### config.mk
export PLATFORM = ihp-sg13g2
export DESIGN_NAME = ebi_write_capture_flat
export DESIGN_NICKNAME = d
export VERILOG_FILES = /design/src/rtl/ebi_write_capture_if.sv /design/src/rtl/ebi_write_capture.sv /design/src/flat_wrapper.sv
export SDC_FILE = /design/constraint.sdc
export NUM_CORES = 1
export LEC_CHECK = 0
export ABC_AREA = 1
export BUFFER_PORTS_ARGS = -buffer_cell sg13g2_buf_4
export CORE_MARGIN = 20
export CORE_UTILIZATION = 40
export CTS_CLUSTER_SIZE = 8
export DETAILED_ROUTE_END_ITERATION = 12
export GPL_ROUTABILITY_DRIVEN = 0
export HOLD_SLACK_MARGIN = 0.15
export PLACE_DENSITY = 0.63
export SETUP_SLACK_MARGIN = 0.05
export SLEW_MARGIN = 10
export SYNTH_ARGS = -nofsm -noshare
export SYNTH_HDL_FRONTEND = slang
export SYNTH_SLANG_ARGS = --single-unit
### constraint.sdc
create_clock -name clk_100m -period 1.74 [get_ports clk_100m]
set_clock_uncertainty 0.2 [all_clocks]
set_input_delay 0.261 -clock clk_100m [delete_from_list [all_inputs] [get_ports clk_100m]]
set_output_delay 0.261 -clock clk_100m [all_outputs]
set_load 0.01 [all_outputs]
### src/rtl/ebi_write_capture_if.sv
//------------------------------------------------------------------------------
// Module      : ebi_write_capture_if
// Description : EBI strobes/bus toward the capture block plus its write-out port.
// Revision    : 1.0 - initial release
//------------------------------------------------------------------------------
`default_nettype none

interface ebi_write_capture_if #(
    parameter int ADDR_W = 16,
    parameter int DATA_W = 16
);
    logic [15:0]       EBI_AD;
    logic              EBI_ALE;
    logic              EBI_CS;
    logic              EBI_WE;
    logic              EBI_RE;
    logic              wr_valid;
    logic              wr_ready;
    logic [ADDR_W-1:0] wr_addr;
    logic [DATA_W-1:0] wr_data;

    // Capture block side: EBI target, write-port source.
    modport slave (
        input  EBI_AD, EBI_ALE, EBI_CS, EBI_WE, EBI_RE, wr_ready,
        output wr_valid, wr_addr, wr_data
    );

    // MCU/consumer side.
    modport master (
        output EBI_AD, EBI_ALE, EBI_CS, EBI_WE, EBI_RE, wr_ready,
        input  wr_valid, wr_addr, wr_data
    );
endinterface

`default_nettype wire

### src/rtl/ebi_write_capture.sv
//------------------------------------------------------------------------------
// Module      : ebi_write_capture
// Description : Synchronises the multiplexed EBI, captures write transactions
//               into a small FIFO. Optional macro EBI_AUTOINC_EN auto-increments
//               the address after every accepted write.
// Revision    : 1.0 - initial release
//------------------------------------------------------------------------------
`default_nettype none

module ebi_write_capture #(
    parameter int FIFO_DEPTH = 4,
    parameter int ADDR_W     = 16,
    parameter int DATA_W     = 16
) (
    input  logic                          clk_100m,
    input  logic                          btn_rst,
    ebi_write_capture_if.slave            bus,
    output logic [$clog2(FIFO_DEPTH):0]   fifo_count,
    output logic                          err_overflow,
    output logic                          err_noaddr
);

    localparam int c_PTR_W = $clog2(FIFO_DEPTH);
    localparam int c_CNT_W = c_PTR_W + 1;
    localparam logic [c_CNT_W-1:0] c_FULL = c_CNT_W'(FIFO_DEPTH);
    localparam int c_ALE = 0;
    localparam int c_CS  = 1;
    localparam int c_WE  = 2;
    localparam int c_RE  = 3;

    logic [15:0]               r_ad_s1;
    logic [15:0]               r_ad_s2;
    logic [3:0]                r_stb_s1;
    logic [3:0]                r_stb_s2;
    logic [2:0]                r_stb_s3;
    logic [ADDR_W-1:0]         r_addr_reg;
    logic                      r_addr_vld;
    logic                      r_err_overflow;
    logic                      r_err_noaddr;
    logic [ADDR_W+DATA_W-1:0]  r_mem [FIFO_DEPTH];
    logic [c_PTR_W-1:0]        r_wr_ptr;
    logic [c_PTR_W-1:0]        r_rd_ptr;
    logic [c_CNT_W-1:0]        r_count;

    logic w_cs_sel;
    logic w_ale_rise;
    logic w_we_rise;
    logic w_cs_rise;
    logic w_full;
    logic w_valid;
    logic w_pop;
    logic w_push;
    logic w_unused;

    // Strobes and bus share the same two-stage delay so AD lines up with its strobe.
    always_ff @(posedge clk_100m) begin
        if (btn_rst) begin
            r_ad_s1  <= '0;
            r_ad_s2  <= '0;
            r_stb_s1 <= '1;
            r_stb_s2 <= '1;
            r_stb_s3 <= '1;
        end else begin
            r_ad_s1  <= bus.EBI_AD;
            r_ad_s2  <= r_ad_s1;
            r_stb_s1 <= {bus.EBI_RE, bus.EBI_WE, bus.EBI_CS, bus.EBI_ALE};
            r_stb_s2 <= r_stb_s1;
            r_stb_s3 <= r_stb_s2[2:0];
        end
    end

    // Read strobe is synchronised only; reads are not serviced.
    assign w_unused   = ^{r_stb_s2[c_RE], r_ad_s2};

    assign w_cs_sel   = ~r_stb_s2[c_CS];
    assign w_ale_rise = r_stb_s2[c_ALE] & ~r_stb_s3[c_ALE] & w_cs_sel;
    assign w_we_rise  = r_stb_s2[c_WE]  & ~r_stb_s3[c_WE]  & w_cs_sel;
    assign w_cs_rise  = r_stb_s2[c_CS]  & ~r_stb_s3[c_CS];

    assign w_valid = (r_count != '0);
    assign w_full  = (r_count == c_FULL);
    assign w_pop   = w_valid & bus.wr_ready;
    assign w_push  = w_we_rise & r_addr_vld & (~w_full | w_pop);

    always_ff @(posedge clk_100m) begin
        if (btn_rst) begin
            r_addr_reg     <= '0;
            r_addr_vld     <= 1'b0;
            r_err_overflow <= 1'b0;
            r_err_noaddr   <= 1'b0;
        end else begin
            if (w_cs_rise) begin
                r_addr_vld <= 1'b0;
            end else if (w_ale_rise) begin
                r_addr_reg <= r_ad_s2[ADDR_W-1:0];
                r_addr_vld <= 1'b1;
            end
`ifdef EBI_AUTOINC_EN
            else if (w_push) begin
                r_addr_reg <= r_addr_reg + ADDR_W'(1);
            end
`endif
            if (w_we_rise && !r_addr_vld) begin
                r_err_noaddr <= 1'b1;
            end
            if (w_we_rise && r_addr_vld && w_full && !w_pop) begin
                r_err_overflow <= 1'b1;
            end
        end
    end

    // Storage is cleared on reset so the head outputs read zero while empty.
    always_ff @(posedge clk_100m) begin
        if (btn_rst) begin
            for (int i = 0; i < FIFO_DEPTH; i++) begin
                r_mem[i] <= '0;
            end
            r_wr_ptr <= '0;
            r_rd_ptr <= '0;
            r_count  <= '0;
        end else begin
            if (w_push) begin
                r_mem[r_wr_ptr] <= {r_addr_reg, r_ad_s2[DATA_W-1:0]};
                r_wr_ptr        <= r_wr_ptr + c_PTR_W'(1);
            end
            if (w_pop) begin
                r_rd_ptr <= r_rd_ptr + c_PTR_W'(1);
            end
            case ({w_push, w_pop})
                2'b10:   r_count <= r_count + c_CNT_W'(1);
                2'b01:   r_count <= r_count - c_CNT_W'(1);
                default: r_count <= r_count;
            endcase
        end
    end

    assign bus.wr_valid = w_valid;
    assign bus.wr_addr  = r_mem[r_rd_ptr][ADDR_W+DATA_W-1:DATA_W];
    assign bus.wr_data  = r_mem[r_rd_ptr][DATA_W-1:0];
    assign fifo_count   = r_count;
    assign err_overflow = r_err_overflow;
    assign err_noaddr   = r_err_noaddr;

endmodule

`default_nettype wire

### src/flat_wrapper.sv
// flat-port wrapper written by rule: the top's interface ports become plain ports
module ebi_write_capture_flat 
#(
    parameter int FIFO_DEPTH = 4,
    parameter int ADDR_W     = 16,
    parameter int DATA_W     = 16
)
  (clk_100m, btn_rst, fifo_count, err_overflow, err_noaddr, bus_EBI_AD, bus_EBI_ALE, bus_EBI_CS, bus_EBI_WE, bus_EBI_RE, bus_wr_ready, bus_wr_valid, bus_wr_addr, bus_wr_data);
  ebi_write_capture_if #(.ADDR_W(ADDR_W), .DATA_W(DATA_W)) bus_i ();
  input  logic clk_100m;
  input  logic btn_rst;
  output logic [$clog2(FIFO_DEPTH):0] fifo_count;
  output logic err_overflow;
  output logic err_noaddr;
  input wire logic [$bits(bus_i.EBI_AD)-1:0] bus_EBI_AD;
  input wire logic [$bits(bus_i.EBI_ALE)-1:0] bus_EBI_ALE;
  input wire logic [$bits(bus_i.EBI_CS)-1:0] bus_EBI_CS;
  input wire logic [$bits(bus_i.EBI_WE)-1:0] bus_EBI_WE;
  input wire logic [$bits(bus_i.EBI_RE)-1:0] bus_EBI_RE;
  input wire logic [$bits(bus_i.wr_ready)-1:0] bus_wr_ready;
  output wire logic [$bits(bus_i.wr_valid)-1:0] bus_wr_valid;
  output wire logic [$bits(bus_i.wr_addr)-1:0] bus_wr_addr;
  output wire logic [$bits(bus_i.wr_data)-1:0] bus_wr_data;
  assign bus_i.EBI_AD = bus_EBI_AD;
  assign bus_i.EBI_ALE = bus_EBI_ALE;
  assign bus_i.EBI_CS = bus_EBI_CS;
  assign bus_i.EBI_WE = bus_EBI_WE;
  assign bus_i.EBI_RE = bus_EBI_RE;
  assign bus_i.wr_ready = bus_wr_ready;
  assign bus_wr_valid = bus_i.wr_valid;
  assign bus_wr_addr = bus_i.wr_addr;
  assign bus_wr_data = bus_i.wr_data;
  ebi_write_capture #(.FIFO_DEPTH(FIFO_DEPTH), .ADDR_W(ADDR_W), .DATA_W(DATA_W)) u_core (.clk_100m(clk_100m), .btn_rst(btn_rst), .bus(bus_i), .fifo_count(fifo_count), .err_overflow(err_overflow), .err_noaddr(err_noaddr));
endmodule
==> flow_metrics.tcl, run 1 <==
set metrics [dict create \
    status "complete, but fails checks" \
    violations "fanout limit" \
    grt_pass1_vias 8386 \
    grt_start_max_net_pins 17 \
    period_share_pct 96.7 \
    fin_nets 1548 \
    vias 8060 \
    cts_buffers 49 \
    regMostFlops "u_core.r_mem" \
    die_area_sq_um 57500 \
    setup_ws_ns 0.0582 \
    clkSinkCount 197 \
    port_buffers 59 \
    worstMarginPinSlew_ns 0.303 \
    leakage_nw 1130 \
    synth_compound_area_share_pct 14.1 \
    antenna_found_initial 0 \
    p_per_area_nw_per_um2 456 \
    via_per_inst 5.27 \
    final_common_cell "dlygate4sd3_1" \
    initial_core_util_pct 40.8 \
    n_antenna_cell 0 \
    metal4_wirelength_microns 1040 \
    drv_cap 0 \
    crit_required_ns 1.28 \
    wire_per_inst_microns 23.2 \
    drive_above_1_share_pct 13.8 \
    setup_viol 0 \
    critPathMaxFanout 6 \
    synthTopCellsByArea "dfrbpq_1, a21oi_1, nand2_1, nand3_1, o21ai_1" \
    largest_reg_flops 128 \
    start_kind "register" \
    rows 52 \
    hp-class "register to register" \
    synth.distinct_cells 24 \
    yosysWarnings 1 \
    synthXorXnorAreaFrac_pct 0.0909 \
    die_x_microns 240 \
    wl_microns 35400 \
    dpl_worst_slack_ns -0.0502 \
    coreArea_sq_um 39200 \
    synthSimpleGateAreaFrac_pct 18.9 \
    area_growth_pct 52.8 \
    grt_overflow 0 \
    ys.flop_type "dfrbpq_1" \
    cts_buffer_depth 3 \
    rsz0062_at_grt "true" \
    grt_pass1_wl_microns 54400 \
    die_h_microns 240 \
    synth.area.mux_share_pct 0 \
    synth_top_area_cell "dfrbpq_1" \
    grt_util_all_layers_pct 7.98 \
    tap_cells 0 \
    ir_drop_v 0.0103 \
    cts_max_level 5 \
    dp_hpwl_microns 22800 \
    ys_seq_area_share_pct 60.4 \
    io_pins 61 \
    placed_area_sq_um 18600 \
    final.min_clock_period_ns 1.68 \
    antenna_left 0 \
    ff2ff_setup_slack_ns 0.14 \
    drv_fanout 1 \
    drt-metal2-wl_microns 19100 \
    yosys.area.top_type_share_pct 60.4 \
    clk_latency_ns 0.37 \
    initialDrtViolationCount 393 \
    clk_pin_slew_ns 0.03 \
    netlist_instances 936 \
    wl_metal3_microns 15200 \
    synth.avg_cell_area_sq_um 17.1 \
    syn_area_sq_um 16000 \
    synth_comb_area_leader "simple AND/OR/NAND/NOR gates" \
    drc 0 \
    critPathCaptureType "primary output" \
    setup-tns-final_ns 0 \
    slew_headroom_pct 87.9 \
    cts_tree "built" \
    worst_ep_arrival_time_ns 1.22 \
    first_pass_iters 7 \
    p_total_mw 11.1 \
    drv_slew 0 \
    report.final.hold_viol_count 0 \
    crit_type "register to primary output" \
    most-common-layout-cells "dlygate4sd3_1, tiehi, dfrbpq_1" \
    ys_ff_latch 197 \
    fmax_mhz 595 \
    cts_root_buf "buf_8" \
    final_area_sq_um 24400 \
]
repair_timing:
item                                    4_1_cts  5_1_grt
endpoints found under the setup margin       48       46
setup buffers                                 5        9
pin swaps                                    10       24
endpoints found under the hold margin       191       11
gates resized for setup                      42       56
hold buffers                                208       11
critical path, cell delays in order, from the launching register on:
cell      delay (ns)
dfrbpq_2        0.22
buf_8           0.11
buf_16          0.08
buf_16          0.06
a21oi_2         0.05
a22oi_1         0.16
buf_4           0.15
through the flow:
stage,hold slack [ns],util (%),std cells
after floorplan,0.0464,-,1132
after global placement,0.0503,47.4,1241
after detailed placement,0.0499,47.4,1241
after CTS,0.151,60.6,1508
after global routing,0.151,62.3,1528
final,0.137,62.3,1528
cell type report:
cell class	count	area, sq um
multi-input combinational	608	5400
clock inverter	5	27.2
sequential	197	9650
inverter	58	337
tie	197	1430
clock buffer	49	1500
timing repair buffer	414	6040
fill	1958	14800
cells by family (layout without fill, tap and decap cells):
group | after synthesis | in the layout
buf+inv | 130 | 526
flops | 197 | 197
simple gates | 366 | 366
xor+xnor | 1 | 1
other cells | 1 | 197
compound gates | 241 | 241
synth_stat cells, drive strengths merged (3+ instances only):
cell type	number
nand2	160
o21ai	86
nand2b	24
a22oi	32
nor2	49
dfrbpq	197
inv	58
nand3	95
buf	72
a21oi	123
nor2b	33
nor3	3
power by group:
| part | internal [mW] | switching [mW] |
|---|---|---|
| registers | 6.22 | 0.0435 |
| logic | 0.403 | 0.325 |
| clock network | 2.74 | 1.40 |
| total | 9.36 | 1.77 |
routing by layer:
metal	vias up	GRT usage (%)	share of wire, %
Metal1	4273	-	-
Metal2	3600	20.1	54
Metal3	181	12.6	43
Metal4	6	0	2.9
Metal5	-	0	0.088
worst paths after layout:
| kind | cells past startpoint | to | from |
|---|---|---|---|
| setup / recovery | 6 | bus_wr_addr[6] | register |
| hold / removal | 2 | u_core.r_mem[2][2]$_SDFFCE_PN0P_ | u_core.r_ad_s2[2]$_SDFF_PP0_ |
| setup reg to reg | 9 | u_core.r_mem[2][8]$_SDFFCE_PN0P_ | u_core.r_stb_s2[1]$_SDFF_PP1_ |
| hold reg to reg | 2 | u_core.r_mem[2][2]$_SDFFCE_PN0P_ | u_core.r_ad_s2[2]$_SDFF_PP0_ |
Power figures use the tool's default switching activity.
==> inputs of run 2 (changes only) <==
Clock period 1.74 ns to 1.86 ns, I/O delays scaled along.
==> run 2 against run 1 <==
Against the previous run:
- the flow still finishes with violations (fanout limit)
- routed wire length shrank 5.0%
- via count shrank 2.2%
- sequential share of layout area grew 1.5 points
- register-to-register slack gained 0.06 ns
- critical endpoint is now bus_wr_addr[5]
- largest cell class unchanged
==> flow_metrics.tcl, run 2 (synthesis results as in run 1) <==
set metrics [dict create \
    grt_overflow 0 \
    crit_type "register to primary output" \
    die_h_microns 240 \
    grt_start_max_net_pins 17 \
    ir_drop_v 0.00735 \
    grt_pass1_wl_microns 52900 \
    status "complete, but fails checks" \
    fmax_mhz 568 \
    seq_area_sq_um 9650 \
    dp.cells 1239 \
    report.final.hold_viol_count 0 \
    tap_cells 0 \
    drv_slew 0 \
    cts_buffers 49 \
    vias 7886 \
    p_total_mw 10.3 \
    clk_latency_ns 0.37 \
    rows 52 \
    clk_pin_slew_ns 0.03 \
    crit_top_cell "buf_4" \
    final_common_cell "dlygate4sd3_1" \
    cts_buffer_depth 3 \
    die_area_sq_um 57500 \
    violations "fanout limit" \
    wl_microns 33600 \
    regMostFlops "u_core.r_mem" \
    slew_headroom_pct 86.7 \
    n_antenna_cell 0 \
    critPathMaxFanout 8 \
    setup_viol 0 \
    port_buffers 59 \
    grt_util_all_layers_pct 7.79 \
    cts_root_buf "buf_8" \
    crit_slowest_cell "dfrbpq_2" \
    cts_max_level 5 \
    first_pass_iters 5 \
    area_growth_pct 47.4 \
    drv_fanout 1 \
    die_x_microns 240 \
    dp_hpwl_microns 22500 \
    setup-tns-final_ns 0 \
    drv_cap 0 \
    ff2ff_setup_slack_ns 0.20 \
    dpl_worst_slack_ns 0.118 \
    drive_above_1_share_pct 11.0 \
    crit_required_ns 1.38 \
    clkSinkCount 197 \
    hp-class "register to register" \
    rsz0062_at_grt "true" \
    coreArea_sq_um 39200 \
    period_share_pct 94.7 \
    grt_pass1_vias 8024 \
    worst_ep_arrival_time_ns 1.28 \
    initial_core_util_pct 40.8 \
    critPathCaptureType "primary output" \
    drt-metal2-wl_microns 18500 \
    wl_metal3_microns 14200 \
    setup_ws_ns 0.0986 \
    antenna_left 0 \
    worstMarginPinSlew_ns 0.333 \
    multi_input_area_sq_um 5270 \
    leakage_nw 1170 \
    metal4_wirelength_microns 865 \
    wire_per_inst_microns 22.4 \
    via_per_inst 5.25 \
    drc 0 \
    antenna_found_initial 0 \
    io_pins 61 \
    fillers 1980 \
    path_cells "inv_2, buf_8, buf_2, buf_4, nand2_1, a22oi_1, buf_4" \
    start_kind "register" \
    most-common-layout-cells "dlygate4sd3_1, tiehi, dfrbpq_1" \
    final.min_clock_period_ns 1.76 \
    p_per_area_nw_per_um2 437 \
    largest_reg_flops 128 \
    instances_no_fill 1501 \
    fin_nets 1521 \
    cts_tree "built" \
    critical_path.max_stage_delay_ns 0.21 \
    initialDrtViolationCount 401 \
]
==> run 2: cell count changes in the layout (fill, tap and decap cells not counted), sizes merged <==
cell,previous run,this run
buf,244,230
dlygate4sd3,219,206
==> run 2: report_power, final <==
group	total (mW)	internal, mW	switching (mW)
sequential	5.86	5.82	0.0410
clock	3.85	2.56	1.29
combinational	0.565	0.289	0.275
total	10.3	8.67	1.61
==> run 2: path summary, 6_finish.rpt <==
path	cells after the start	start	end
setup / recovery	7	register	bus_wr_addr[5]
hold / removal	2	u_core.r_addr_reg[2]$_SDFFE_PP0P_	u_core.r_mem[0][18]$_SDFFCE_PN0P_
setup reg to reg	9	u_core.r_stb_s2[1]$_SDFF_PP1_	u_core.r_mem[3][26]$_DFFE_PP_
hold reg to reg	2	u_core.r_addr_reg[2]$_SDFFE_PP0P_	u_core.r_mem[0][18]$_SDFFCE_PN0P_
==> run 2: per-layer routing <==
layer   vias up  track usage [%]  share of wire [%]
Metal1     4214                -                  -
Metal2     3517             20.0                 55
Metal3      153             11.9                 42
Metal4        2            0.143                2.6
Metal5        -                0              0.062
==> run 2: through the flow <==
step	utilization, %	cell area, sq um	hold WS (ns)
after floorplan	-	17400	0.0464
after global placement	47.1	18500	0.0508
after detailed placement	47.2	18500	0.0494
after CTS	59.8	23400	0.150
after global routing	60.1	23500	0.156
final	60.1	23500	0.132
==> run 2: final cells by class <==
class | instances | area share [%]
timing repair buffer | 387 | 22.6
clock buffer | 49 | 6.39
multi-input combinational | 608 | 22.4
sequential | 197 | 41.0
inverter | 58 | 1.43
tie | 197 | 6.08
clock inverter | 5 | 0.116
==> run 2: repair_timing <==
action,4_1_cts,5_1_grt
hold buffers,206,0
hold endpoints to repair,192,0
resized for setup,17,18
setup buffers,0,2
endpoints found under the setup margin,32,31
pin swaps,2,6
==> run 2: worst max-delay path, delay by kind of cell (launching register included) <==
family,cells,cell delay (ns)
buffers and inverters,5,0.49
AO/OA/AOI/OAI,1,0.14
AND/OR/NAND/NOR,1,0.08
flip-flops,1,0.21
==> inputs of run 3 (changes only) <==
Settings changed: CELL_PAD_IN_SITES_DETAIL_PLACEMENT set to 1, CELL_PAD_IN_SITES_GLOBAL_PLACEMENT set to 1, PLACE_DENSITY 0.63 to 0.74.
==> run 3 against run 2 <==
Against the previous run:
- the run still ends with fanout limit unresolved
- clock power rose by 1%
- die area did not move
- routed wire length rose by 16%
- utilization rose by 0.11 points
- worst setup slack got worse by 0.00080 ns
- cell area rose by 0.18%
- via count rose by 3.0%
- non-clock buffer count rose by 4
- clock-buffer cell count did not move
- largest power group unchanged
==> flow_metrics.tcl, run 3 (synthesis results as in run 1) <==
set metrics [dict create \
    drc 0 \
    metal4_wirelength_microns 653 \
    period_share_pct 94.7 \
    path_cells "buf_4, buf_2, a21oi_1, a22oi_1, buf_4" \
    drv_fanout 1 \
    wl_metal3_microns 15500 \
    fmax_mhz 567 \
    first_pass_iters 4 \
    die_x_microns 240 \
    fin_nets 1525 \
    initial_core_util_pct 40.8 \
    crit_type "register to primary output" \
    grt_start_max_net_pins 17 \
    setup-tns-final_ns 0 \
    regMostFlops "u_core.r_mem" \
    status "complete, but fails checks" \
    crit_required_ns 1.38 \
    setup_ws_ns 0.0978 \
    placed_area_sq_um 18500 \
    die_h_microns 240 \
    p_per_area_nw_per_um2 438 \
    grt_pass1_wl_microns 61000 \
    coreArea_sq_um 39200 \
    setup_viol 0 \
    n_antenna_cell 0 \
    cts_buffer_depth 3 \
    critical_path.max_stage_delay_ns 0.22 \
    ff2ff_setup_slack_ns 0.19 \
    ir_drop_v 0.00589 \
    area_growth_pct 47.6 \
    final_util_pct 60.2 \
    wl_microns 38900 \
    hp-class "register to register" \
    via_per_inst 5.40 \
    clkSinkCount 197 \
    most-common-layout-cells "dlygate4sd3_1, tiehi, dfrbpq_1" \
    port_buffers 59 \
    crit_slowest_cell "dfrbpq_2" \
    grt_pass1_vias 8779 \
    drv_slew 0 \
    fillers 2533 \
    clk_pin_slew_ns 0.03 \
    rows 52 \
    leakage_nw 999 \
    critPathCaptureType "primary output" \
    start_kind "register" \
    worst_ep_arrival_time_ns 1.28 \
    cts_root_buf "buf_8" \
    cts_tree "built" \
    slew_headroom_pct 87.6 \
    die_area_sq_um 57500 \
    grt_overflow 0 \
    drv_cap 0 \
    dpl_worst_slack_ns 0.0321 \
    report.final.hold_viol_count 0 \
    cts_max_level 5 \
    violations "fanout limit" \
    initialDrtViolationCount 395 \
    critPathMaxFanout 8 \
    rsz0062_at_grt "true" \
    cts_buffers 49 \
    largest_reg_flops 128 \
    drive_above_1_share_pct 12.0 \
    antenna_left 0 \
    worstMarginPinSlew_ns 0.311 \
    vias 8120 \
    wire_per_inst_microns 25.8 \
    drt-metal2-wl_microns 22800 \
    p_total_mw 10.3 \
    tap_cells 0 \
    dp_hpwl_microns 24400 \
    antenna_found_initial 0 \
    crit_top_cell "buf_4" \
    clk_latency_ns 0.38 \
    final.min_clock_period_ns 1.76 \
    final_area_sq_um 23600 \
    grt_util_all_layers_pct 9.01 \
    io_pins 61 \
    final_common_cell "dlygate4sd3_1" \
]
-- run 3: cell type report --
class | count | area, sq um | share of cell area [%]
repair buffers | 391 | 5340 | 22.6
flip-flops and latches | 197 | 9650 | 41.0
multi-input cells | 608 | 5290 | 22.4
clock inverters | 5 | 27.2 | 0.115
inverters | 58 | 330 | 1.40
clock buffers | 49 | 1500 | 6.38
tie cells | 197 | 1430 | 6.07
-- run 3: metrics by stage --
step | std cells | hold WS (ns)
CTS | 1499 | 0.152
floorplan | 1132 | 0.0464
global route | 1505 | 0.171
finish | 1505 | 0.152
global placement | 1244 | 0.0509
detailed placement | 1244 | 0.0495
-- run 3: path summary, 6_finish.rpt --
check | startpoint | to | cells after the start
worst max register to register | u_core.fifo_count[0]$_SDFFE_PP0P_ | u_core.r_mem[0][15]$_SDFFCE_PN0P_ | 9
worst min register to register | u_core.r_rd_ptr[0]$_SDFFE_PP0P_ | u_core.r_rd_ptr[1]$_SDFFE_PP0P_ | 2
worst min-delay path | u_core.r_rd_ptr[0]$_SDFFE_PP0P_ | u_core.r_rd_ptr[1]$_SDFFE_PP0P_ | 2
worst max-delay path | register | bus_wr_addr[6] | 5
-- run 3: routing by layer --
layer | GRT usage (%) | vias to the layer above | part of all wire [%]
Metal1 | - | 4215 | -
Metal3 | 13.0 | 113 | 40
Metal5 | 0 | - | 0
Metal2 | 24.1 | 3792 | 59
Metal4 | 0.136 | 0 | 1.7
-- run 3: critical path, delay by kind of cell, from the launching register on --
kind	cells	cell delay, ns
buf+inv	3	0.41
compound gates	2	0.27
flops	1	0.22
-- run 3: where the power goes --
part | total (mW) | switching [mW] | internal (mW)
Sequential | 5.86 | 0.0425 | 5.82
Clock | 3.90 | 1.34 | 2.56
Combinational | 0.576 | 0.294 | 0.282
Total | 10.3 | 1.67 | 8.66
-- run 3: timing repair --
action                                  CTS  global route
resized for setup                        17            33
setup buffers                             0             6
hold buffers                            201             0
endpoints found under the hold margin   193             0
endpoints found under the setup margin   32            65
pin swaps                                 1             4
